<file path="src/rtl/counter_pkg.sv">
// Shared types and constants for the count_ctrl counter front end.
//   run_state_t : start/stop state machine encoding
//   KEY_*       : bit positions of the individual keys within i_key_n
//   COUNT_W     : width of the count presented to dec_decoder
package counter_pkg;

  localparam int unsigned COUNT_W = 5;

  localparam int unsigned KEY_RUN  = 0;
  localparam int unsigned KEY_STEP = 1;
  localparam int unsigned KEY_CLR  = 2;
  localparam int unsigned NUM_KEYS = 3;

  typedef enum logic {
    STOP = 1'b0,
    RUN  = 1'b1
  } run_state_t;

endpackage

</file>
<file path="src/rtl/key_debounce.sv">
// Synchronises one raw active-low key, debounces it and emits a one-cycle
// press pulse on each accepted released->pressed transition.
//   i_clk    : system clock
//   i_rst_n  : asynchronous active-low reset
//   i_key_n  : raw key, active-low, asynchronous to i_clk
//   o_press  : registered one-cycle pulse per accepted press
module key_debounce #(
  parameter int unsigned DEBOUNCE_CYCLES = 500_000
) (
  input  logic i_clk,
  input  logic i_rst_n,
  input  logic i_key_n,
  output logic o_press
);

  localparam int unsigned CNT_W = (DEBOUNCE_CYCLES > 1) ? $clog2(DEBOUNCE_CYCLES) : 1;
  localparam logic [CNT_W-1:0] CNT_LAST = CNT_W'(DEBOUNCE_CYCLES - 1);

  logic             r_meta;
  logic             r_sync;
  logic             r_stable;
  logic             r_stable_d;
  logic             r_press;
  logic [CNT_W-1:0] r_cnt;

  // Synchroniser, debounce counter and falling-edge detect of the stable level.
  always_ff @(posedge i_clk or negedge i_rst_n) begin
    if (!i_rst_n) begin
      r_meta     <= 1'b1;
      r_sync     <= 1'b1;
      r_stable   <= 1'b1;
      r_stable_d <= 1'b1;
      r_press    <= 1'b0;
      r_cnt      <= '0;
    end else begin
      r_meta <= i_key_n;
      r_sync <= r_meta;

      // Any return to the accepted level restarts the qualification window.
      if (r_sync == r_stable) begin
        r_cnt <= '0;
      end else if (r_cnt == CNT_LAST) begin
        r_stable <= r_sync;
        r_cnt    <= '0;
      end else begin
        r_cnt <= r_cnt + CNT_W'(1);
      end

      r_stable_d <= r_stable;
      r_press    <= r_stable_d & ~r_stable;
    end
  end

  assign o_press = r_press;

endmodule

</file>
<file path="src/rtl/count_ctrl.sv">
// Start/stop, step and clear control for the 5-bit counter shown by
// dec_decoder. Keys are debounced, direction is synchronised, a prescaler
// generates auto-count ticks while running, and the count wraps in
// 0..MAX_COUNT.
//   i_clk     : system clock
//   i_rst_n   : asynchronous active-low reset
//   i_key_n   : raw keys, active-low: [0] start/stop, [1] step, [2] clear
//   i_sw_dir  : count direction, 1 = up, 0 = down (asynchronous)
//   o_count   : current count
//   o_running : high while the state machine is in RUN
//   o_wrap    : one-cycle pulse on every wrap of the count
module count_ctrl
  import counter_pkg::*;
#(
  parameter int unsigned TICK_DIV        = 50_000_000,
  parameter int unsigned DEBOUNCE_CYCLES = 500_000,
  parameter int unsigned MAX_COUNT       = 31
) (
  input  logic               i_clk,
  input  logic               i_rst_n,
  input  logic [NUM_KEYS-1:0] i_key_n,
  input  logic               i_sw_dir,
  output logic [COUNT_W-1:0] o_count,
  output logic               o_running,
  output logic               o_wrap
);

  localparam int unsigned PRESC_W = (TICK_DIV > 1) ? $clog2(TICK_DIV) : 1;
  localparam logic [PRESC_W-1:0] PRESC_LAST = PRESC_W'(TICK_DIV - 1);
  localparam logic [COUNT_W-1:0] COUNT_MAX  = COUNT_W'(MAX_COUNT);

  logic [NUM_KEYS-1:0] w_press;
  logic                w_ev_run;
  logic                w_ev_step;
  logic                w_ev_clr;
  logic                w_tick;
  logic                w_do_step;
  logic [COUNT_W-1:0]  w_next_count;
  logic                w_next_wrap;

  logic                r_dir_meta;
  logic                r_dir_sync;
  run_state_t          r_state;
  logic                r_running;
  logic [PRESC_W-1:0]  r_presc;
  logic [COUNT_W-1:0]  r_count;
  logic                r_wrap;

  // One debouncer per key.
  for (genvar g = 0; g < NUM_KEYS; g++) begin : g_key
    key_debounce #(
      .DEBOUNCE_CYCLES (DEBOUNCE_CYCLES)
    ) u_key_debounce (
      .i_clk   (i_clk),
      .i_rst_n (i_rst_n),
      .i_key_n (i_key_n[g]),
      .o_press (w_press[g])
    );
  end

  assign w_ev_run  = w_press[KEY_RUN];
  assign w_ev_step = w_press[KEY_STEP];
  assign w_ev_clr  = w_press[KEY_CLR];

  // Direction switch synchroniser; no debounce since it only matters at a step.
  always_ff @(posedge i_clk or negedge i_rst_n) begin
    if (!i_rst_n) begin
      r_dir_meta <= 1'b1;
      r_dir_sync <= 1'b1;
    end else begin
      r_dir_meta <= i_sw_dir;
      r_dir_sync <= r_dir_meta;
    end
  end

  // Start/stop state machine with registered running flag.
  always_ff @(posedge i_clk or negedge i_rst_n) begin
    if (!i_rst_n) begin
      r_state   <= STOP;
      r_running <= 1'b0;
    end else if (w_ev_run) begin
      case (r_state)
        STOP: begin
          r_state   <= RUN;
          r_running <= 1'b1;
        end
        RUN: begin
          r_state   <= STOP;
          r_running <= 1'b0;
        end
        default: begin
          r_state   <= STOP;
          r_running <= 1'b0;
        end
      endcase
    end
  end

  assign w_tick = (r_state == RUN) && (r_presc == PRESC_LAST);

  // Prescaler: restarts on clear or on entry to RUN, freezes on leaving RUN.
  always_ff @(posedge i_clk or negedge i_rst_n) begin
    if (!i_rst_n) begin
      r_presc <= '0;
    end else if (w_ev_clr || (w_ev_run && (r_state == STOP))) begin
      r_presc <= '0;
    end else if ((r_state == RUN) && !w_ev_run) begin
      r_presc <= w_tick ? '0 : r_presc + PRESC_W'(1);
    end
  end

  // Next count for a single step in the current direction, with wrap flag.
  always_comb begin
    w_do_step    = w_ev_step | w_tick;
    w_next_count = r_count;
    w_next_wrap  = 1'b0;
    if (r_dir_sync) begin
      if (r_count >= COUNT_MAX) begin
        w_next_count = '0;
        w_next_wrap  = 1'b1;
      end else begin
        w_next_count = r_count + COUNT_W'(1);
      end
    end else begin
      if (r_count == '0) begin
        w_next_count = COUNT_MAX;
        w_next_wrap  = 1'b1;
      end else begin
        w_next_count = r_count - COUNT_W'(1);
      end
    end
  end

  // Count register: clear wins; a step and a tick together make one step.
  always_ff @(posedge i_clk or negedge i_rst_n) begin
    if (!i_rst_n) begin
      r_count <= '0;
      r_wrap  <= 1'b0;
    end else begin
      r_wrap <= 1'b0;
      if (w_ev_clr) begin
        r_count <= '0;
      end else if (w_do_step) begin
        r_count <= w_next_count;
        r_wrap  <= w_next_wrap;
      end
    end
  end

  assign o_count   = r_count;
  assign o_running = r_running;
  assign o_wrap    = r_wrap;

endmodule
</file>
<file path="config.mk">
export PLATFORM = asap7
export DESIGN_NAME = count_ctrl
export DESIGN_NICKNAME = d
export VERILOG_FILES = /design/src/rtl/counter_pkg.sv /design/src/rtl/key_debounce.sv /design/src/rtl/count_ctrl.sv
export SDC_FILE = /design/constraint.sdc
export NUM_CORES = 1
export LEC_CHECK = 0
export BUFFER_PORTS_ARGS = -buffer_cell BUFx2_ASAP7_75t_R
export CAP_MARGIN = 10
export CORE_UTILIZATION = 42
export CORNER = TC
export DETAILED_ROUTE_END_ITERATION = 10
export PLACE_DENSITY_LB_ADDON = 0.25
export SLEW_MARGIN = 10
export SYNTH_ARGS = -nofsm -noshare
export SYNTH_HDL_FRONTEND = slang
export SYNTH_SLANG_ARGS = --single-unit
export TNS_END_PERCENT = 50
</file>
<file path="constraint.sdc">
# times in ps, capacitances in fF
create_clock -name i_clk -period 766 [get_ports i_clk]
set_input_delay 153.2 -clock i_clk [delete_from_list [all_inputs] [get_ports i_clk]]
set_output_delay 153.2 -clock i_clk [all_outputs]
set_load 2 [all_outputs]
</file>
==> results.yml, run 1 <==
run_status:
  status: "completed"
clock_network:
  cts_tree: "built"
  clk_latency_ps: 70
  postCtsSetupBuffers: 0
  ctsResizeCount: 0
  cts_sinks: 107
  max-clock-path-buffers: 2
  hold_buffers: 0
  htree_levels: 3
  cts_inserted_buffers: 9
  clk_root_buffer_cell: "BUFx4"
  cts.reportedPaths.clkPinSlew_ps: 35
route:
  wirelength_um: 1230
  ant_nets: 0
  drc_errors: 0
  via_count: 4960
  wl_per_cell_um: 1.69
  first_iter_violations: 156
  vias_per_cell: 6.79
  dr.pass1.iters: 4
synth:
  synthTopCellsByCount: "DFFASRHQNx1 (107), AND3x1 (58), NAND2x1 (50), OR3x1 (42), INVx1 (40)"
  syn_area_um2: 78.7
  synth.area.top_cells: "DFFASRHQNx1 (52%), AND3x1 (6.4%), NAND2x1 (5.6%)"
  async_flop_share: 1.00
  synth_most_common_cell: "DFFASRHQNx1"
  synth_area_leader_cell: "DFFASRHQNx1"
  synth_cells: 511
  netlist-cell-type-count: 29
  avgSynthCellArea_um2: 0.154
  synth_top_area_frac: 0.516
  yosysSeqAreaShare: 0.516
  synth_seq_cells: 107
  yosys_warnings: 1
  synth_ff_type: "DFFASRHQNx1"
sta:
  skew_ps: 6.31
  period_needed_ps: 361
  slew_headroom: 0.524
  drv_slew: 0
  worst_slack_ps: 405
  timing.hold.ws_ps: 42.0
  fmax_mhz: 2770
  hold_viol: 0
  tightest_slew_ps: 152
  setup_viol: 0
  tns_ps: 0
  rsz0062_at_grt: "false"
  fin_crit_sh: 0.472
setup_path:
  cp_data_arrival_time_ps: 208
  ff2ff_setup_slack_ps: 413
  required_ps: 613
  cp_slowest_cell: "DFFASRHQNx1"
  cp_top_family: "flip-flops"
  crit_path_max_incr_delay_ps: 80
  worst_setup_path_start_kind: "flop"
  cp_cell_sequence: "INVx1 > BUFx2"
  cp_num_buf_inv: 2
  end_kind: "output port"
  path_class: "reg -> out"
  worst-path-max-fanout: 4
place:
  dp_hpwl_um: 857
  pre_cts_slack_ps: 418
  place_congestion: 0.548
  port-buffer-count: 12
power:
  total_power_mw: 0.206
  cellLeakagePower_nw: 57.4
  powerDensity_nw_per_um2: 2330
  peakVddDrop_v: 0.00109
hold_path:
  min_path_type: "reg -> reg"
die:
  core_region_area_um2: 184
  die_h_um: 15.7
  initial_core_util: 0.428
  die_x_um: 15.7
  num_rows: 50
  die-area_um2: 246
  num_io_pins: 13
grt:
  grt_pass1_wl_um: 2060
  grt_max_degree: 73
  overflow: 0
  grt_use_total: 0.0628
  grt_pass1_vias: 4470
finish:
  multi_input_area_um2: 35.1
  diodes: 0
  seq_area_um2: 40.6
  area_growth_pct: 12.5
  nFillCells: 942
  final_nets: 631
  drive_gt1_frac: 0.189
run:
  cap_violations: 0
-- metrics by stage --
stage | instance area, um^2 | util | std cells
floorplan | 83.3 | - | 617
global placement | 86.1 | 0.468 | 714
detailed placement | 86.1 | 0.468 | 714
CTS | 88.5 | 0.482 | 730
global route | 88.5 | 0.482 | 730
finish | 88.5 | 0.482 | 730
-- report_power, final --
| group | total [mW] | switching (mW) | leakage (nW) | internal (mW) |
|---|---|---|---|---|
| clock network | 0.0960 | 0.0626 | 2.40 | 0.0335 |
| logic | 0.0135 | 0.00981 | 39.6 | 0.00361 |
| registers | 0.0966 | 0.00187 | 15.4 | 0.0947 |
| total | 0.206 | 0.0742 | 57.4 | 0.132 |
-- final timing paths --
kind / end / startpoint / depth (start not counted)
setup / recovery: o_running / o_running / 2
hold reg to reg: g_key[2].u_key_debounce.o_press / g_key[2].u_key_debounce.r_stable_d / 1
hold / removal: g_key[2].u_key_debounce.o_press / g_key[2].u_key_debounce.r_stable_d / 1
max in group asynchronous: g_key[0].u_key_debounce.r_meta / i_rst_n / 2
min in group asynchronous: o_count[2] / i_rst_n / 1
setup reg to reg: g_key[1].u_key_debounce.r_cnt[18] / g_key[1].u_key_debounce.r_cnt[0] / 5
-- worst register-to-register path: stages, from the launching register on --
cell,delay (ps)
DFFASRHQNx1,82
OR5x1,84
OR4x1,65
OR5x1,58
XNOR2x2,32
AND2x2,19
-- cells by family after synthesis --
| group | synth area share |
|---|---|
| buffers and inverters | 0.0376 |
| AOI/OAI and AO/OA | 0.0728 |
| other | 0.000556 |
| xor gates and xnor gates | 0.0530 |
| DFF | 0.516 |
| and+or+nand+nor | 0.320 |
-- area by class of cell --
type	instances	share of cell area
multi-input cells	347	0.397
clock buffers	10	0.0127
well taps	100	0.0329
flip-flops and latches	107	0.458
tie cells	107	0.0529
clock inverters	6	0.0153
inverters	40	0.0198
repair buffers	13	0.0117
-- sequential cells by signal (all words and copies together) (netlist names) --
name / count
g_key.u_key_debounce.r_stable: 3
g_key.u_key_debounce.r_cnt: 57
o_count: 5
g_key.u_key_debounce.o_press: 3
g_key.u_key_debounce.r_stable_d: 3
r_dir_sync: 1
r_presc: 26
o_running: 1
o_wrap: 1
g_key.u_key_debounce.r_sync: 3
r_dir_meta: 1
g_key.u_key_debounce.r_meta: 3
-- layer usage --
layer	routed length, um	global-route usage	vias to the layer above
M2	479	0.142	2849
M6	0	0	0
M1	-	-	1888
M5	21	0.0138	0
M3	640	0.130	205
M7	0	0	-
M4	90	0.0205	18
-- cell usage in the layout (no fill, tap or decap), types with 17 or more instances in the layout --
| cell type | count |
|---|---|
| AND2x2 | 24 |
| OR3x1 | 42 |
| DFFASRHQNx1 | 107 |
| INVx1 | 40 |
| OR2x2 | 20 |
| XOR2x2 | 17 |
| TIEHIx1 | 107 |
| AND3x1 | 58 |
| OR4x1 | 36 |
| OAI21x1 | 20 |
| NAND2x1 | 50 |
No activity file was read; power rests on OpenSTA's default activity.
==> inputs of run 2 (changes only) <==
==> constraint.sdc (replaced) <==
# times in ps, capacitances in fF
create_clock -name i_clk -period 360 [get_ports i_clk]
set_input_delay 72 -clock i_clk [delete_from_list [all_inputs] [get_ports i_clk]]
set_output_delay 72 -clock i_clk [all_outputs]
set_load 2 [all_outputs]
==> results.yml, run 2 (same netlist as run 1, synthesis figures left out) <==
setup_path:
  worst_setup_path_start_kind: "flop"
  cp_data_arrival_time_ps: 390
  r2r_start: "r_presc[4]"
  required_ps: 412
  cp_num_buf_inv: 0
  cp_top_family: "simple AND/OR/NAND/NOR gates"
  cp_slowest_cell: "OR5x1"
  ff2ff_setup_slack_ps: 22
  r2r-end: "r_presc[17]"
  worst-path-max-fanout: 10
  end_kind: "flop"
  cp_cell_sequence: "OR5x1 > AO21x1 > OR3x1 > XNOR2x2 > AND2x2"
  crit_path_max_incr_delay_ps: 83
  r2r.worst_path.cells: 5
  path_class: "reg -> reg"
route:
  ant_nets: 0
  first_iter_violations: 134
  wl_per_cell_um: 1.69
  vias_per_cell: 6.73
  dr.pass1.iters: 3
  drc_errors: 0
  via_count: 5015
  wirelength_um: 1260
sta:
  rsz0062_at_grt: "false"
  timing.hold.ws_ps: 16.1
  tns_ps: 0
  worst_slack_ps: 21.9
  skew_ps: 5.31
  hold_viol: 0
  tightest_slew_ps: 136
  fmax_mhz: 2960
  period_needed_ps: 338
  drv_slew: 0
  slew_headroom: 0.574
  setup_viol: 0
  fin_crit_sh: 0.939
grt:
  grt_max_degree: 37
  grt_use_total: 0.0653
  grt_pass1_wl_um: 2140
  overflow: 0
  grt_pass1_vias: 4620
power:
  p_seq_frac: 0.473
  peakVddDrop_v: 0.00232
  clkPwrFrac: 0.455
  sw_frac_of_total: 0.340
  cellLeakagePower_nw: 59.5
  pwr-share-comb: 0.072
  powerDensity_nw_per_um2: 4860
  power.net_switching_mw: 0.148
  p_int_mw: 0.286
clock_network:
  htree_levels: 3
  cts_inserted_buffers: 9
  clk_root_buffer_cell: "BUFx4"
  clk_latency_ps: 68
  cts_tree: "built"
  max-clock-path-buffers: 2
  cts_sinks: 107
  cts.reportedPaths.clkPinSlew_ps: 32
  ctsResizeCount: 0
die:
  core_region_area_um2: 184
  num_io_pins: 13
  num_rows: 50
  die_x_um: 15.7
  die-area_um2: 246
  initial_core_util: 0.428
  die_h_um: 15.7
place:
  port-buffer-count: 12
  placed_area_um2: 87.0
  place_congestion: 0.564
  dp_hpwl_um: 909
  pre_cts_slack_ps: 33.6
hold_path:
  min_path_type: "in -> reg"
  worstHoldStart: "i_key_n[2]"
  worstHoldEndpoint: "g_key[2].u_key_debounce.r_meta"
  whs_path_depth: 2
finish:
  multi_input_area_um2: 35.1
  finalInstanceArea_um2: 89.4
  area_growth_pct: 13.6
  mostFrequentLayoutCells: "DFFASRHQNx1 (107), TIEHIx1 (107), AND3x1 (58)"
  largest_register_ffs: 57
  finish.utilization: 0.487
  largest_register: "g_key.u_key_debounce.r_cnt"
  drive_gt1_frac: 0.208
  seq_area_um2: 40.6
  final_nets: 646
  nFillCells: 957
  diodes: 0
run:
  cap_violations: 0
run_status:
  status: "completed"
run 2: power groups by stage:
stage          sequential, mW  clock [mW]  combinational, mW
6_report                0.205       0.198             0.0314
5_1_grt                 0.205       0.212             0.0339
4_1_cts                 0.205       0.202             0.0312
3_5_place_dp            0.212           0             0.0304
3_3_place_gp            0.212           0             0.0301
2_1_floorplan           0.212           0             0.0193
run 2: timing repair:
item,CTS,global route
hold buffers,4,1
setup buffers,0,0
endpoints found under the hold margin,4,2
run 2: layout make-up:
cell class,count,area share
clock buffer,11,0.0145
clock inverter,5,0.00816
inverter,40,0.0196
multi-input combinational,347,0.393
sequential,107,0.454
tap,100,0.0326
tie,107,0.0524
timing repair buffer,28,0.0261
run 2: per-stage QoR:
| stage | total power, mW | instances |
|---|---|---|
| 3_3_place_gp | 0.242 | 724 |
| 2_1_floorplan | 0.232 | 617 |
| 6_report | 0.434 | 745 |
| 5_1_grt | 0.451 | 745 |
| 4_1_cts | 0.439 | 744 |
| 3_5_place_dp | 0.243 | 724 |
run 2: worst max-delay path by stage:
stage                     slack [ps]                                end                              from  depth (start not counted)
final                             22                        r_presc[17]                        r_presc[4]                          5
after global routing              19                        r_presc[17]                        r_presc[4]                          5
after CTS                         27                        r_presc[17]                        r_presc[4]                          5
after detailed placement          34                        r_presc[17]                        r_presc[4]                          5
after global placement            39  g_key[2].u_key_debounce.r_cnt[18]  g_key[2].u_key_debounce.r_cnt[2]                          5
after floorplan                   25  g_key[0].u_key_debounce.r_cnt[17]  g_key[0].u_key_debounce.r_cnt[0]                          7
run 2: layer usage:
| metal | wire [um] | vias to the layer above | global-route usage |
|---|---|---|---|
| M7 | 0 | - | 0 |
| M6 | 0 | 0 | 0 |
| M5 | 17 | 0 | 0.0135 |
| M4 | 85 | 18 | 0.0215 |
| M3 | 657 | 191 | 0.135 |
| M2 | 498 | 2888 | 0.148 |
| M1 | - | 1918 | - |
==> inputs of run 3 (changes only) <==
--- a/config.mk
+++ b/config.mk
@@ -5,6 +5,7 @@
 export SDC_FILE = /design/constraint.sdc
 export NUM_CORES = 1
 export LEC_CHECK = 0
+export ABC_CLOCK_PERIOD_IN_PS = 390
 export BUFFER_PORTS_ARGS = -buffer_cell BUFx2_ASAP7_75t_R
 export CAP_MARGIN = 10
 export CORE_UTILIZATION = 42
@@ -14,5 +15,7 @@
 export SLEW_MARGIN = 10
 export SYNTH_ARGS = -nofsm -noshare
 export SYNTH_HDL_FRONTEND = slang
+export SYNTH_HIERARCHICAL = 1
+export SYNTH_MINIMUM_KEEP_SIZE = 0
 export SYNTH_SLANG_ARGS = --single-unit
 export TNS_END_PERCENT = 50
==> constraint.sdc (replaced) <==
# times in ps, capacitances in fF
create_clock -name i_clk -period 390 [get_ports i_clk]
set_input_delay 78 -clock i_clk [delete_from_list [all_inputs] [get_ports i_clk]]
set_output_delay 78 -clock i_clk [all_outputs]
set_load 2 [all_outputs]
==> results.yml, run 3 <==
setup_path:
  r2r.worst_path.cells: 4
  cp_num_buf_inv: 0
  cp_slowest_cell: "DFFASRHQNx1"
  ff2ff_setup_slack_ps: 62
  cp_data_arrival_time_ps: 378
  cp_cell_sequence: "OR5x1 > OR4x1 > OAI21x1 > AND4x2"
  end_kind: "flop"
  required_ps: 441
  r2r_start: "g_key[0].u_key_debounce/r_cnt[0]"
  path_class: "reg -> reg"
  crit_path_max_incr_delay_ps: 84
  cp_top_family: "simple AND/OR/NAND/NOR gates"
  worst_setup_path_start_kind: "flop"
  worst-path-max-fanout: 11
  r2r-end: "g_key[0].u_key_debounce/r_cnt[16]"
synth:
  synth_most_common_cell: "DFFASRHQNx1"
  synth_cells: 529
  synth_seq_cells: 107
  yosysSeqAreaShare: 0.494
  synthTopCellsByCount: "DFFASRHQNx1 (107), INVx1 (46), AND3x1 (39), OR3x1 (39), OAI21x1 (36)"
  synth_top_area_frac: 0.494
  synth_ff_type: "DFFASRHQNx1"
  yosys_warnings: 35
  async_flop_share: 1.00
  avgSynthCellArea_um2: 0.155
  syn_area_um2: 82.0
  synth.area.top_cells: "DFFASRHQNx1 (49%), OAI21x1 (5.1%), AND3x1 (4.2%)"
  synth_area_leader_cell: "DFFASRHQNx1"
  netlist-cell-type-count: 36
clock_network:
  cts.reportedPaths.clkPinSlew_ps: 33
  clk_root_buffer_cell: "BUFx4"
  clk_latency_ps: 69
  cts_tree: "built"
  cts_inserted_buffers: 9
  htree_levels: 3
  cts_sinks: 107
  max-clock-path-buffers: 2
  postCtsSetupBuffers: 0
finish:
  area_growth_pct: 11.0
  layout.cells.non_filler: 748
  largest_register: "g_key.u_key_debounce/r_cnt"
  nFillCells: 961
  diodes: 0
  final_nets: 647
  mostFrequentLayoutCells: "DFFASRHQNx1 (107), TIEHIx1 (107), INVx1 (46)"
  finalInstanceArea_um2: 91.0
  drive_gt1_frac: 0.218
  largest_register_ffs: 57
route:
  dr.pass1.iters: 4
  first_iter_violations: 170
  via_count: 5192
  m2_length_um: 543
  wl_per_cell_um: 1.74
  wirelength_um: 1300
  dr_wl_m3_um: 665
  vias_per_cell: 6.94
  ant_nets: 0
  drc_errors: 0
  dr_wl_m4_um: 73
grt:
  busiest_layer: "M2"
  m4_usage: 0.0153
  grt_pass1_wl_um: 2180
  gr-usage-m3: 0.124
  grt_pass1_vias: 4688
  grt_use_m2: 0.150
  grt_max_degree: 45
  overflow: 0
  grt_use_total: 0.0620
place:
  port-buffer-count: 12
  place_congestion: 0.559
  placed_area_um2: 88.8
  placed_cells: 730
  dp_hpwl_um: 904
  pre_cts_slack_ps: 68.5
sta:
  worst_slack_ps: 62.4
  fmax_mhz: 3050
  period_needed_ps: 328
  tns_ps: 0
  tightest_slew_ps: 98.0
  drv_slew: 0
  setup_viol: 0
  fin_crit_sh: 0.840
  hold_viol: 0
  skew_ps: 5.51
  rsz0062_at_grt: "false"
  slew_headroom: 0.694
die:
  die-area_um2: 255
  num_rows: 51
  core_region_area_um2: 192
  die_x_um: 16.0
  num_io_pins: 13
  die_h_um: 16.0
  initial_core_util: 0.428
power:
  powerDensity_nw_per_um2: 4290
  total_power_mw: 0.391
  peakVddDrop_v: 0.00199
  cellLeakagePower_nw: 60.2
run:
  cap_violations: 0
run_status:
  status: "completed"
hold_path:
  min_path_type: "in -> reg"
  worstHoldStart: "i_sw_dir"
  worstHoldEndpoint: "r_dir_meta"
  whs_path_depth: 1
==> run 3: layer usage <==
| metal | share of wire | up-vias |
|---|---|---|
| M6 | 0 | 0 |
| M1 | - | 1966 |
| M5 | 0.013 | 0 |
| M2 | 0.42 | 3021 |
| M7 | 0 | - |
| M4 | 0.056 | 14 |
| M3 | 0.51 | 191 |
==> run 3: kinds of logic after synthesis <==
group / Yosys count / synth area share
and+or+nand+nor: 255 / 0.297
buffers and inverters: 69 / 0.0519
DFF: 107 / 0.494
xor gates and xnor gates: 29 / 0.0569
AOI/OAI and AO/OA: 65 / 0.0979
other: 4 / 0.00213
==> run 3: what timing repair did <==
item	CTS	global route
endpoints found under the hold margin	0	2
hold buffers	0	2
setup endpoints to repair	0	0
resized for setup	0	0
==> run 3: worst max path at each step <==
stage | start | end | slack, ps | depth (start not counted)
after global placement | g_key[2].u_key_debounce/r_cnt[0] | g_key[2].u_key_debounce/r_cnt[16] | 77 | 4
final | g_key[0].u_key_debounce/r_cnt[0] | g_key[0].u_key_debounce/r_cnt[16] | 62 | 4
after floorplan | r_presc[0] | r_presc[15] | 79 | 5
after detailed placement | g_key[0].u_key_debounce/r_cnt[0] | g_key[0].u_key_debounce/r_cnt[16] | 69 | 4
after CTS | g_key[0].u_key_debounce/r_cnt[0] | g_key[0].u_key_debounce/r_cnt[16] | 64 | 4
after global routing | g_key[0].u_key_debounce/r_cnt[0] | g_key[0].u_key_debounce/r_cnt[16] | 55 | 4
==> run 3: report_power, final <==
part | leakage [nW] | total (mW) | internal [mW] | switching (mW)
sequential | 15.4 | 0.190 | 0.186 | 0.00436
clock | 1.97 | 0.172 | 0.0536 | 0.119
combinational | 42.8 | 0.0278 | 0.00793 | 0.0199
total | 60.2 | 0.391 | 0.248 | 0.143
==> run 3: metrics by stage <==
stage / hold slack (ps) / util
final: 5.41 / 0.475
after CTS: 1.95 / 0.474
after global routing: 0.204 / 0.475
after floorplan: 46.6 / -
after detailed placement: 47.8 / 0.463
after global placement: 48.4 / 0.463
==> run 3: final cells by class <==
class | instances | area [um^2] | area share
sequential | 107 | 40.6 | 0.446
tap | 102 | 2.97 | 0.0327
clock inverter | 7 | 1.14 | 0.0125
clock buffer | 9 | 0.919 | 0.0101
timing repair buffer | 21 | 1.71 | 0.0187
inverter | 46 | 2.01 | 0.0221
tie | 107 | 4.68 | 0.0514
multi-input combinational | 349 | 37.0 | 0.407
